==> src/rtl/sap_core_param.sv <==
// Parametrised SAP accumulator core: fetch/execute sequencer, A/B/OUT, C/Z flags, external async-read memory.
// Optional single-step gating of T1 is enabled by defining SAP_SINGLE_STEP_EN (adds step / step_wait ports).
//
// state | meaning
// T1    | MAR <= PC (held here while waiting for step when single-stepping)
// T2    | IR <= mem, PC <= PC+1
// T3    | first execute cycle (operand to MAR, LDI, jumps, OUT, HLT)
// T4    | memory execute cycle (LDA load, ADD/SUB B load, STA write)
// T5    | ALU writeback for ADD/SUB
// HALT  | frozen until clr
module sap_core_param #(
  parameter int DATA_W = 8,
  parameter int ADDR_W = 4
) (
  input  logic              clk,
  input  logic              clr,
  output logic [ADDR_W-1:0] mem_addr,
  input  logic [DATA_W-1:0] mem_rdata,
  output logic [DATA_W-1:0] mem_wdata,
  output logic              mem_we,
  output logic [DATA_W-1:0] out,
  output logic              out_valid,
  output logic              halted,
  output logic              flag_c,
  output logic              flag_z
`ifdef SAP_SINGLE_STEP_EN
  ,
  input  logic              step,
  output logic              step_wait
`endif
);

  typedef enum logic [2:0] {
    S_T1   = 3'd0,
    S_T2   = 3'd1,
    S_T3   = 3'd2,
    S_T4   = 3'd3,
    S_T5   = 3'd4,
    S_HALT = 3'd5
  } state_t;

  localparam logic [3:0] OP_LDA = 4'd0;
  localparam logic [3:0] OP_ADD = 4'd1;
  localparam logic [3:0] OP_SUB = 4'd2;
  localparam logic [3:0] OP_STA = 4'd3;
  localparam logic [3:0] OP_LDI = 4'd4;
  localparam logic [3:0] OP_JMP = 4'd5;
  localparam logic [3:0] OP_JC  = 4'd6;
  localparam logic [3:0] OP_JZ  = 4'd7;
  localparam logic [3:0] OP_OUT = 4'd14;
  localparam logic [3:0] OP_HLT = 4'd15;

  state_t              r_state;
  state_t              w_state_nxt;
  logic [ADDR_W-1:0]   r_pc;
  logic [ADDR_W-1:0]   r_mar;
  logic [DATA_W-1:0]   r_ir;
  logic [DATA_W-1:0]   r_a;
  logic [DATA_W-1:0]   r_b;
  logic [DATA_W-1:0]   r_out;
  logic                r_c;
  logic                r_z;
  logic                r_halted;
  logic                r_out_valid;

  logic [3:0]          w_opcode;
  logic [ADDR_W-1:0]   w_operand;
  logic                w_sub;
  logic [DATA_W-1:0]   w_b_op;
  logic [DATA_W:0]     w_sum;
  logic                w_step_go;
  logic                w_unused_ir;

  assign w_opcode    = r_ir[DATA_W-1 -: 4];
  assign w_operand   = r_ir[ADDR_W-1:0];
  assign w_unused_ir = ^r_ir;

  // SUB is A + ~B + 1, so the carry-out doubles as "no borrow"
  assign w_sub  = (w_opcode == OP_SUB);
  assign w_b_op = w_sub ? ~r_b : r_b;
  assign w_sum  = {1'b0, r_a} + {1'b0, w_b_op} + (DATA_W+1)'(w_sub);

`ifdef SAP_SINGLE_STEP_EN
  assign w_step_go = step;
  assign step_wait = (r_state == S_T1);
`else
  assign w_step_go = 1'b1;
`endif

  assign mem_addr  = r_mar;
  assign mem_wdata = r_a;
  assign mem_we    = (r_state == S_T4) && (w_opcode == OP_STA);
  assign out       = r_out;
  assign out_valid = r_out_valid;
  assign halted    = r_halted;
  assign flag_c    = r_c;
  assign flag_z    = r_z;

  always_comb begin
    w_state_nxt = S_T1;
    case (r_state)
      S_T1:   w_state_nxt = w_step_go ? S_T2 : S_T1;
      S_T2:   w_state_nxt = S_T3;
      S_T3: begin
        case (w_opcode)
          OP_LDA, OP_ADD, OP_SUB, OP_STA: w_state_nxt = S_T4;
          OP_HLT:                         w_state_nxt = S_HALT;
          default:                        w_state_nxt = S_T1;
        endcase
      end
      S_T4:   w_state_nxt = (w_opcode == OP_ADD || w_opcode == OP_SUB) ? S_T5 : S_T1;
      S_T5:   w_state_nxt = S_T1;
      S_HALT: w_state_nxt = S_HALT;
      default: w_state_nxt = S_T1;
    endcase
  end

  always_ff @(posedge clk) begin
    if (clr) begin
      r_state     <= S_T1;
      r_pc        <= '0;
      r_mar       <= '0;
      r_ir        <= '0;
      r_a         <= '0;
      r_b         <= '0;
      r_out       <= '0;
      r_c         <= 1'b0;
      r_z         <= 1'b0;
      r_halted    <= 1'b0;
      r_out_valid <= 1'b0;
    end else begin
      r_state     <= w_state_nxt;
      r_out_valid <= 1'b0;
      case (r_state)
        S_T1: if (w_step_go) r_mar <= r_pc;
        S_T2: begin
          r_ir <= mem_rdata;
          r_pc <= r_pc + ADDR_W'(1);
        end
        S_T3: begin
          case (w_opcode)
            OP_LDA, OP_ADD, OP_SUB, OP_STA: r_mar <= w_operand;
            OP_LDI: begin
              r_a <= {{(DATA_W-ADDR_W){1'b0}}, w_operand};
              r_z <= (w_operand == '0);
            end
            OP_JMP: r_pc <= w_operand;
            OP_JC:  if (r_c) r_pc <= w_operand;
            OP_JZ:  if (r_z) r_pc <= w_operand;
            OP_OUT: begin
              r_out       <= r_a;
              r_out_valid <= 1'b1;
            end
            OP_HLT: r_halted <= 1'b1;
            default: ;
          endcase
        end
        S_T4: begin
          if (w_opcode == OP_LDA) begin
            r_a <= mem_rdata;
            r_z <= (mem_rdata == '0);
          end else if (w_opcode == OP_ADD || w_opcode == OP_SUB) begin
            r_b <= mem_rdata;
          end
        end
        S_T5: begin
          r_a <= w_sum[DATA_W-1:0];
          r_c <= w_sum[DATA_W];
          r_z <= (w_sum[DATA_W-1:0] == '0);
        end
        default: ;
      endcase
    end
  end

endmodule

==> config.mk <==
export PLATFORM = ihp-sg13g2
export DESIGN_NAME = sap_core_param
export DESIGN_NICKNAME = d
export VERILOG_FILES = /design/src/rtl/sap_core_param.sv
export SDC_FILE = /design/constraint.sdc
export NUM_CORES = 1
export LEC_CHECK = 0
export BUFFER_PORTS_ARGS = -buffer_cell sg13g2_buf_4
export CORE_MARGIN = 20
export CORE_UTILIZATION = 50
export DETAILED_ROUTE_END_ITERATION = 10
export PLACE_DENSITY = 0.74
export SLEW_MARGIN = 20
export SYNTH_ARGS = -nofsm -noshare
export SYNTH_HDL_FRONTEND = slang
export SYNTH_SLANG_ARGS = --single-unit
==> constraint.sdc <==
create_clock -name clk -period 4.5 [get_ports clk]
set_input_delay 0.225 -clock clk [delete_from_list [all_inputs] [get_ports clk]]
set_output_delay 0.225 -clock clk [all_outputs]
set_load 0.01 [all_outputs]
==> results of run 1 <==
-- power by group through the flow --
stage | Clock [mW] | Sequential [mW] | Combinational [mW]
2_1_floorplan | 0 | 0.608 | 0.0910
3_3_place_gp | 0 | 0.612 | 0.124
3_5_place_dp | 0 | 0.612 | 0.125
4_1_cts | 0.168 | 0.605 | 0.126
5_1_grt | 0.185 | 0.606 | 0.141
6_report | 0.162 | 0.605 | 0.127
-- registers in the layout (all words and copies together), names as in the netlist --
signal     count
r_pc           4
halted         1
flag_c         1
r_ir           8
flag_z         1
mem_addr       4
out_valid      1
mem_wdata      8
r_b            8
out            8
r_state        3
-- worst paths after layout --
check,to,cells past startpoint,start
max,flag_z$_SDFFE_PP0P_,10,r_ir[5]$_SDFFE_PP0P_
min,r_b[6]$_SDFFE_PP0P_,3,mem_rdata[6]
max reg2reg,flag_z$_SDFFE_PP0P_,10,r_ir[5]$_SDFFE_PP0P_
min reg2reg,out[5]$_SDFFE_PP0P_,2,out[5]$_SDFFE_PP0P_
-- metal layers --
metal | vias up | GRT usage [%] | share of wire (%)
Metal5 | - | 0 | 0
Metal1 | 1580 | - | -
Metal3 | 95 | 11.4 | 43
Metal4 | 0 | 0.193 | 5.5
Metal2 | 1393 | 19.3 | 52
-- cells by family (layout without fill, tap and decap cells) --
logic type | count (synthesis) | in the layout | share of synthesized area (%)
AOI/OAI and AO/OA | 111 | 111 | 19.2
xor gates and xnor gates | 22 | 22 | 5.56
other | 1 | 47 | 0.126
muxes | 4 | 4 | 1.96
buffers and inverters | 35 | 82 | 5.81
and+or+nand+nor | 183 | 183 | 27.2
DFF | 47 | 47 | 40.1
-- worst max-delay path, delay by kind of cell (launching register included) --
family | cells | cell delay (ns)
mux | 1 | 0.27
compound gates | 3 | 0.32
flops | 1 | 0.26
buf+inv | 1 | 0.16
simple gates | 5 | 0.88
-- per-stage QoR --
| step | cell area, um2 | hold WS (ns) |
|---|---|---|
| floorplan | 6080 | 0.279 |
| global placement | 6490 | 0.295 |
| detailed placement | 6490 | 0.297 |
| CTS | 6630 | 0.162 |
| global route | 6630 | 0.153 |
| finish | 6630 | 0.177 |
-- Yosys cell counts --
library cell	n	area share, %
nand2_1	72	9.1
a21oi_1	48	7.6
dfrbpq_1	47	40
o21ai_1	39	6.2
nor2_1	27	3.4
nand3_1	18	2.8
xnor2_1	14	3.5
a221oi_1	12	3.0
and2_1	12	1.9
buf_1	12	1.5
inv_1	11	1.0
buf_4	9	2.3
nor3_1	9	1.4
xor2_1	8	2.0
a22oi_1	7	1.3
and3_1	6	1.3
nand2b_1	6	0.95
nand3b_1	6	1.3
nor2b_1	6	0.95
nor4_1	6	1.1
or2_1	6	0.95
a21o_1	4	0.88
nand4_1	3	0.57
buf_8	2	0.82
mux2_1	2	0.63
mux4_1	2	1.3
nor2_2	2	0.38
a21oi_2	1	0.25
buf_2	1	0.16
nand2_2	1	0.19
nand2b_2	1	0.25
nor2b_2	1	0.22
or4_2	1	0.28
tiehi	1	0.13
-- cell type report --
cell class	count	share of cell area, %
inverter	11	0.903
tie	47	5.15
sequential	47	34.7
clock buffer	9	1.97
timing repair buffer	61	10.4
clock inverter	1	0.0821
multi-input combinational	320	46.8
==> results.toml, run 1 <==
[status]
status = "finished, final reports clean"

[logic_synthesis]
ys_seq_area_share_pct = 40.1
synth_cell_types = 34
synth_area_um2 = 5740
synth-seq-cells = 47
yosysWarnings = 1
avgSynthCellArea_um2 = 14.2
syn_inst = 403

[pwr]
power_density_nw_per_um2 = 135
p_comb_share_pct = 14.2
p_switching_mw = 0.179
power.leakage_nw = 288
p_sw_share_pct = 20.0
peakVddDrop_mv = 2.77
p_seq_share_pct = 67.7
power_frac_clock_pct = 18.1
power.internal_mw = 0.715
p_total_mw = 0.894

[routing]
first_pass_iters = 4
routed_wl_um = 11600
wl_metal3_um = 4960
wl_metal4_um = 634
via_per_inst = 6.19
wl_metal2_um = 6010
ant_nets = 0
vias = 3068
wl_per_cell_um = 23.4
drt_iter0_drc = 231
drc = 0

[finish]
multiInputGateArea_um2 = 3100
final_core_util_pct = 60.9
final_cell_mix = "nand2_1, a21oi_1, dfrbpq_1, tiehi, buf_4"
seq_area_um2 = 2300
area_growth_pct = 15.4
fin_cells = 496
final_common_cell = "nand2_1"
fillers = 613
antenna_cells = 0
nets = 507
drive_gt1_share_pct = 10.1

[placed_design]
numPortBuffers = 34
place_congestion = 0.484
place_inst = 486
pre_cts_slack_ns = 2.55
dp_hpwl_um = 9340

[worst_setup_path]
required_ns = 4.61
crit_path_end_kind = "register"
crit_type = "register to register"
crit_chain = "nor2b_2, nand2_2, buf_1, a22oi_1, or4_2, a21o_1, nand3b_1, mux4_1, nand4_1, o21ai_1"
cp.arrival_ns = 2.11
cp_max_fo = 8
r2r_slack_ns = 2.50
slowest_stage = "mux4_1"
crit_path_start_kind = "register"
max_stage_delay_ns = 0.27

[floorplan]
boundaryPins = 35
rows = 27
die_area_um2 = 21700
taps = 0
die_w_um = 147
start_util_pct = 52.8
die_h_um = 147
core_area_um2 = 10900

[flow_run]
maxCapViolCount = 0

[sta]
finalClockSkew_ns = 0.00550
tightest_slew_ns = 0.381
finalHoldViolations = 0
finalSetupViolations = 0
slew_headroom_pct = 84.8
fin_ws_ns = 2.50
rsz0062_at_grt = "false"
drv_fanout = 0
period_needed_ns = 2.00
fin_setup_tns_ns = 0
post-route-period-util_pct = 44.5
fmaxAchievable_mhz = 500
finalMaxSlewViolations = 0

[clocking]
cts_root_buf = "buf_4"
insertion_delay_ns = 0.23
cts_tree = "built"
ctsLongestPathBuffers = 2
cts_resized = 0
hold_buffers = 0
postCtsSetupBuffers = 0
cts.sinks = 47
cts.clk_slew.worst_paths_ns = 0.05
htreeDepth = 3
cts_buffers = 9

[global_route]
gr-total-overflow = 0
grt_pass1_vias = 2949
grt_max_degree = 9
grt.total_usage_pct = 7.49
grt_pass1_wl_um = 18600
grt_antenna_before_repair = 0

[hold_path]
hold_class = "input port to register"
Power figures use the tool's default switching activity.
==> run 2: changes to the inputs <==
--- a/config.mk
+++ b/config.mk
@@ -5,11 +5,12 @@
 export SDC_FILE = /design/constraint.sdc
 export NUM_CORES = 1
 export LEC_CHECK = 0
+export ABC_AREA = 1
 export BUFFER_PORTS_ARGS = -buffer_cell sg13g2_buf_4
 export CORE_MARGIN = 20
 export CORE_UTILIZATION = 50
 export DETAILED_ROUTE_END_ITERATION = 10
-export PLACE_DENSITY = 0.74
+export PLACE_DENSITY = 0.79
 export SLEW_MARGIN = 20
 export SYNTH_ARGS = -nofsm -noshare
 export SYNTH_HDL_FRONTEND = slang
==> constraint.sdc (replaced) <==
create_clock -name clk -period 1.7 [get_ports clk]
set_input_delay 0.085 -clock clk [delete_from_list [all_inputs] [get_ports clk]]
set_output_delay 0.085 -clock clk [all_outputs]
set_load 0.01 [all_outputs]
==> results.toml, run 2 <==
[worst_setup_path]
r2r_end = "flag_z$_SDFFE_PP0P_"
worstReg2RegStart = "r_ir[5]$_SDFFE_PP0P_"
required_ns = 1.82
crit_path_start_kind = "register"
cp_max_fo = 5
cp.arrival_ns = 1.80
r2r_slack_ns = 0.02
crit_path_end_kind = "register"
ff2ff_path_depth = 17
crit_type = "register to register"

[global_route]
gr-total-overflow = 0
grt_pass1_vias = 2302
grt_antenna_before_repair = 0
grt.total_usage_pct = 6.78
grt_pass1_wl_um = 14300
grt_max_degree = 9

[floorplan]
die_area_um2 = 18700
die_w_um = 137
boundaryPins = 35
die_h_um = 137
start_util_pct = 53.5
core_area_um2 = 8750
taps = 0
rows = 24

[hold_path]
hold_path_startpoint = "mem_rdata[0]"
hold_depth = 3
hold_class = "input port to register"
whs_endpoint = "r_b[0]$_SDFFE_PP0P_"

[pwr]
p_total_mw = 2.77
power_density_nw_per_um2 = 480
power.leakage_nw = 214
peakVddDrop_mv = 5.35

[sta]
tightest_slew_ns = 0.374
fmaxAchievable_mhz = 594
fin_ws_ns = 0.0175
finalMaxSlewViolations = 0
rsz0062_at_grt = "true"
drv_fanout = 0
finalSetupViolations = 0
period_needed_ns = 1.68
finalHoldViolations = 0
slew_headroom_pct = 85.1
fin_hold_ws_ns = 0.0625
post-route-period-util_pct = 99.0
finalClockSkew_ns = 0.00484

[flow_run]
maxCapViolCount = 0

[routing]
first_pass_iters = 4
drt_iter0_drc = 125
vias = 2355
via_per_inst = 5.59
ant_nets = 0
wl_per_cell_um = 21.9
drc = 0
routed_wl_um = 9200

[clocking]
cts_tree = "built"
htreeDepth = 3
cts.clk_slew.worst_paths_ns = 0.05
cts_buffers = 9
cts_root_buf = "buf_4"
ctsLongestPathBuffers = 2
cts.sinks = 47
insertion_delay_ns = 0.24
hold_buffers = 0

[placed_design]
pre_cts_slack_ns = 0.0320
place_congestion = 0.504
dp_hpwl_um = 7250
numPortBuffers = 34
place_inst = 404

[status]
status = "finished, final reports clean"

[logic_synthesis]
yosysWarnings = 1
synth.largest_area_cell = "dfrbpq_1"
yosys.area.top_type_share_pct = 49.1
synth-seq-cells = 47
synthXorXnorAreaFrac_pct = 5.88
synth_comb_area_leader = "compound AO/OA/AOI/OAI gates"
synth_area_leaders = "dfrbpq_1, a21oi_1, o21ai_1"
synth.area.mux_share_pct = 0
synthSimpleGateAreaFrac_pct = 14.3
synth_common_cells = "a21oi_1, dfrbpq_1, inv_1"
synth_area_um2 = 4690
ys_seq_area_share_pct = 49.1
ys.flop_type = "dfrbpq_1"
syn_inst = 316
synth_compound_area_share_pct = 23.0
synth_cell_types = 28
synth_most_common_cell = "a21oi_1"
avgSynthCellArea_um2 = 14.8

[finish]
final_core_util_pct = 66.0
final_cell_mix = "a21oi_1, tiehi, inv_1, dfrbpq_1, o21ai_1"
final_common_cell = "a21oi_1"
nets = 432
fillers = 460
drive_gt1_share_pct = 15.2
fin_cells = 421
antenna_cells = 0
area_growth_pct = 23.3
## run 2: cell types whose count changed after synthesis, moves of 6 or more
cell	previous run	this run
and3_1	6	0
buf_4	9	0
inv_1	11	45
nor2_1	27	20
nand2_1	72	22
a22oi_1	7	1
and2_1	12	1
nand2_2	1	9
nand3_1	18	6
## run 2: cell families (layout without fill, tap and decap cells)
kind of cell	after synthesis	count (layout)
AO/OA/AOI/OAI	111	111
AND/OR/NAND/NOR	78	78
flip-flops	47	47
buffers and inverters	60	119
XOR/XNOR	19	19
other	1	47
## run 2: power breakdown
group          switching [mW]  internal [mW]
registers              0.0757           1.67
clock network           0.242          0.196
logic                   0.349          0.245
## run 2: repair_timing
item / CTS / global route
endpoints found under the setup margin: 0 / 5
setup buffers: 0 / 7
gates resized for setup: 0 / 7
## run 2: final cells by class
type / count / area [um2] / share of cell area, %
Clock buffer: 9 / 131 / 2.26
Clock inverter: 1 / 5.44 / 0.0942
Inverter: 46 / 252 / 4.36
Multi-Input combinational cell: 208 / 2040 / 35.3
Sequential cell: 47 / 2310 / 39.9
Tie cell: 47 / 341 / 5.90
Timing Repair Buffer: 63 / 706 / 12.2
## run 2: worst max path at each step
stage	endpoint	from
floorplan	flag_z$_SDFFE_PP0P_	r_ir[7]$_SDFFE_PP0P_
global placement	flag_z$_SDFFE_PP0P_	r_ir[5]$_SDFFE_PP0P_
detailed placement	flag_z$_SDFFE_PP0P_	r_ir[5]$_SDFFE_PP0P_
CTS	flag_z$_SDFFE_PP0P_	r_ir[5]$_SDFFE_PP0P_
global route	flag_z$_SDFFE_PP0P_	r_ir[5]$_SDFFE_PP0P_
finish	flag_z$_SDFFE_PP0P_	r_ir[5]$_SDFFE_PP0P_
## run 2: worst max-delay path, cell delays in order, from the launching register on
cell,delay (ns)
dfrbpq_2,0.20
inv_2,0.04
nor2_2,0.09
nand2_2,0.10
buf_2,0.12
xnor2_1,0.14
xnor2_1,0.16
nand2_1,0.07
nand2_2,0.06
nand2_2,0.04
nand2_2,0.07
nand2_2,0.04
nand2_2,0.06
nand2_2,0.05
nand3_1,0.14
nand2_2,0.07
nand2_2,0.05
a21oi_2,0.05
## run 2: through the flow
step	cell area, um2	TNS (ns)
2_1_floorplan	5020	0
3_3_place_gp	5570	0
3_5_place_dp	5570	0
4_1_cts	5710	0
5_1_grt	5780	-0.247
6_report	5780	0
## run 2: routing by layer
layer	up-vias	wire length (um)	track usage [%]
Metal3	52	4060	11.3
Metal5	-	99	0
Metal1	1256	-	-
Metal4	8	225	0.0492
Metal2	1039	4810	16.4
==> run 3: changes to the inputs <==
--- a/config.mk
+++ b/config.mk
@@ -10,7 +10,7 @@
 export CORE_MARGIN = 20
 export CORE_UTILIZATION = 50
 export DETAILED_ROUTE_END_ITERATION = 10
-export PLACE_DENSITY = 0.79
+export PLACE_DENSITY_LB_ADDON = 0.05
 export SLEW_MARGIN = 20
 export SYNTH_ARGS = -nofsm -noshare
 export SYNTH_HDL_FRONTEND = slang
==> results.toml, run 3 (same netlist as run 2, synthesis figures left out) <==
[status]
status = "finished, final reports clean"

[worst_setup_path]
r2r_slack_ns = 0.07
crit_path_start_kind = "register"
ff2ff_path_depth = 15
crit_path_end_kind = "register"
cp.arrival_ns = 1.73
r2r_end = "flag_z$_SDFFE_PP0P_"
crit_type = "register to register"
required_ns = 1.80
worstReg2RegStart = "r_ir[5]$_SDFFE_PP0P_"
cp_max_fo = 5
critPathLaunch = "r_ir[5]$_SDFFE_PP0P_"

[pwr]
power.leakage_nw = 214
peakVddDrop_mv = 4.04
power_density_nw_per_um2 = 477

[clocking]
ctsLongestPathBuffers = 2
insertion_delay_ns = 0.23
cts.clk_slew.worst_paths_ns = 0.05
cts_buffers = 9
cts_root_buf = "buf_4"
cts.sinks = 47
htreeDepth = 3
hold_buffers = 0
cts_tree = "built"

[global_route]
use_metal3_pct = 11.3
grt_antenna_before_repair = 0
metal2_usage_pct = 16.6
metal4_usage_pct = 0
grt-busiest-layer = "Metal2"
grt_pass1_wl_um = 14500
grt_max_degree = 9
grt.total_usage_pct = 6.83
gr-total-overflow = 0
grt_pass1_vias = 2326

[sta]
post-route-period-util_pct = 95.6
fin_setup_tns_ns = 0
fin_hold_ws_ns = 0.0699
period_needed_ns = 1.63
tightest_slew_ns = 0.392
finalMaxSlewViolations = 0
rsz0062_at_grt = "true"
slew_headroom_pct = 84.4
fin_ws_ns = 0.0743
finalClockSkew_ns = 0.00880
finalHoldViolations = 0
fmaxAchievable_mhz = 615
finalSetupViolations = 0
drv_fanout = 0

[routing]
drt_iter0_drc = 183
via_per_inst = 5.55
ant_nets = 0
routed_wl_um = 9300
drc = 0
vias = 2352
first_pass_iters = 4
wl_per_cell_um = 21.9

[floorplan]
core_area_um2 = 8750
taps = 0
die_area_um2 = 18700
die_h_um = 137
rows = 24
boundaryPins = 35
start_util_pct = 53.5
die_w_um = 137

[flow_run]
maxCapViolCount = 0

[hold_path]
hold_depth = 3
hold_class = "input port to register"
hold_path_startpoint = "mem_rdata[2]"
whs_endpoint = "r_ir[2]$_SDFFE_PP0P_"

[placed_design]
numPortBuffers = 34
dp_hpwl_um = 7560
place_congestion = 0.503
pre_cts_slack_ns = 0.0542

[finish]
area_growth_pct = 23.7
final_cell_mix = "a21oi_1, tiehi, inv_1, dfrbpq_1, o21ai_1"
nets = 435
antenna_cells = 0
final_common_cell = "a21oi_1"
fillers = 457
drive_gt1_share_pct = 15.1
[run 3: per-stage QoR]
stage | cell area, um2 | instances | power [mW] | util [%]
6_report | 5800 | 424 | 2.77 | 66.2
5_1_grt | 5800 | 424 | 2.89 | 66.2
4_1_cts | 5730 | 417 | 2.76 | 65.5
3_5_place_dp | 5590 | 407 | 2.33 | 63.9
3_3_place_gp | 5590 | 407 | 2.32 | 63.9
2_1_floorplan | 5020 | 362 | 2.12 | -
[run 3: area by class of cell]
type                            instances  area, um2  share of cell area, %
Sequential cell                        47       2310                   39.8
Clock buffer                            9        131                   2.25
Clock inverter                          1       5.44                 0.0939
Tie cell                               47        341                   5.88
Inverter                               46        252                   4.35
Multi-Input combinational cell        208       2030                   35.1
Timing Repair Buffer                   66        729                   12.6
[run 3: power by group]
group	internal (mW)	switching, mW
Clock	0.196	0.233
Combinational	0.246	0.347
Sequential	1.67	0.0782
[run 3: timing repair]
item / 4_1_cts / 5_1_grt
setup buffers: 0 / 7
resized for setup: 0 / 6
endpoints found under the setup margin: 0 / 5
[run 3: metal layers]
layer / wire length, um / vias to the layer above / part of all wire (%)
Metal3: 4300 / 43 / 46
Metal4: 313 / 0 / 3.4
Metal2: 4680 / 1042 / 50
Metal1: - / 1267 / -
Metal5: 0 / - / 0
[run 3: how the worst max path moves through the flow]
stage / endpoint / slack [ns] / cells after the start
2_1_floorplan: flag_z$_SDFFE_PP0P_ / 0.16 / 14
3_3_place_gp: flag_z$_SDFFE_PP0P_ / 0.13 / 15
3_5_place_dp: flag_z$_SDFFE_PP0P_ / 0.05 / 14
4_1_cts: flag_z$_SDFFE_PP0P_ / 0.04 / 14
5_1_grt: mem_wdata[7]$_SDFFE_PP0P_ / -0.04 / 18
6_report: flag_z$_SDFFE_PP0P_ / 0.07 / 15
[run 3: worst max-delay path: stages, from the launching register on]
cell	delay (ns)
dfrbpq_2	0.20
inv_2	0.04
nor2_2	0.08
nand2_2	0.11
xnor2_1	0.14
xnor2_1	0.14
o21ai_1	0.13
nand2_1	0.08
nand2_2	0.05
nand2_2	0.05
nand2_2	0.05
xnor2_1	0.11
nand3b_1	0.13
nor2_2	0.07
nand2_2	0.06
a21oi_2	0.05
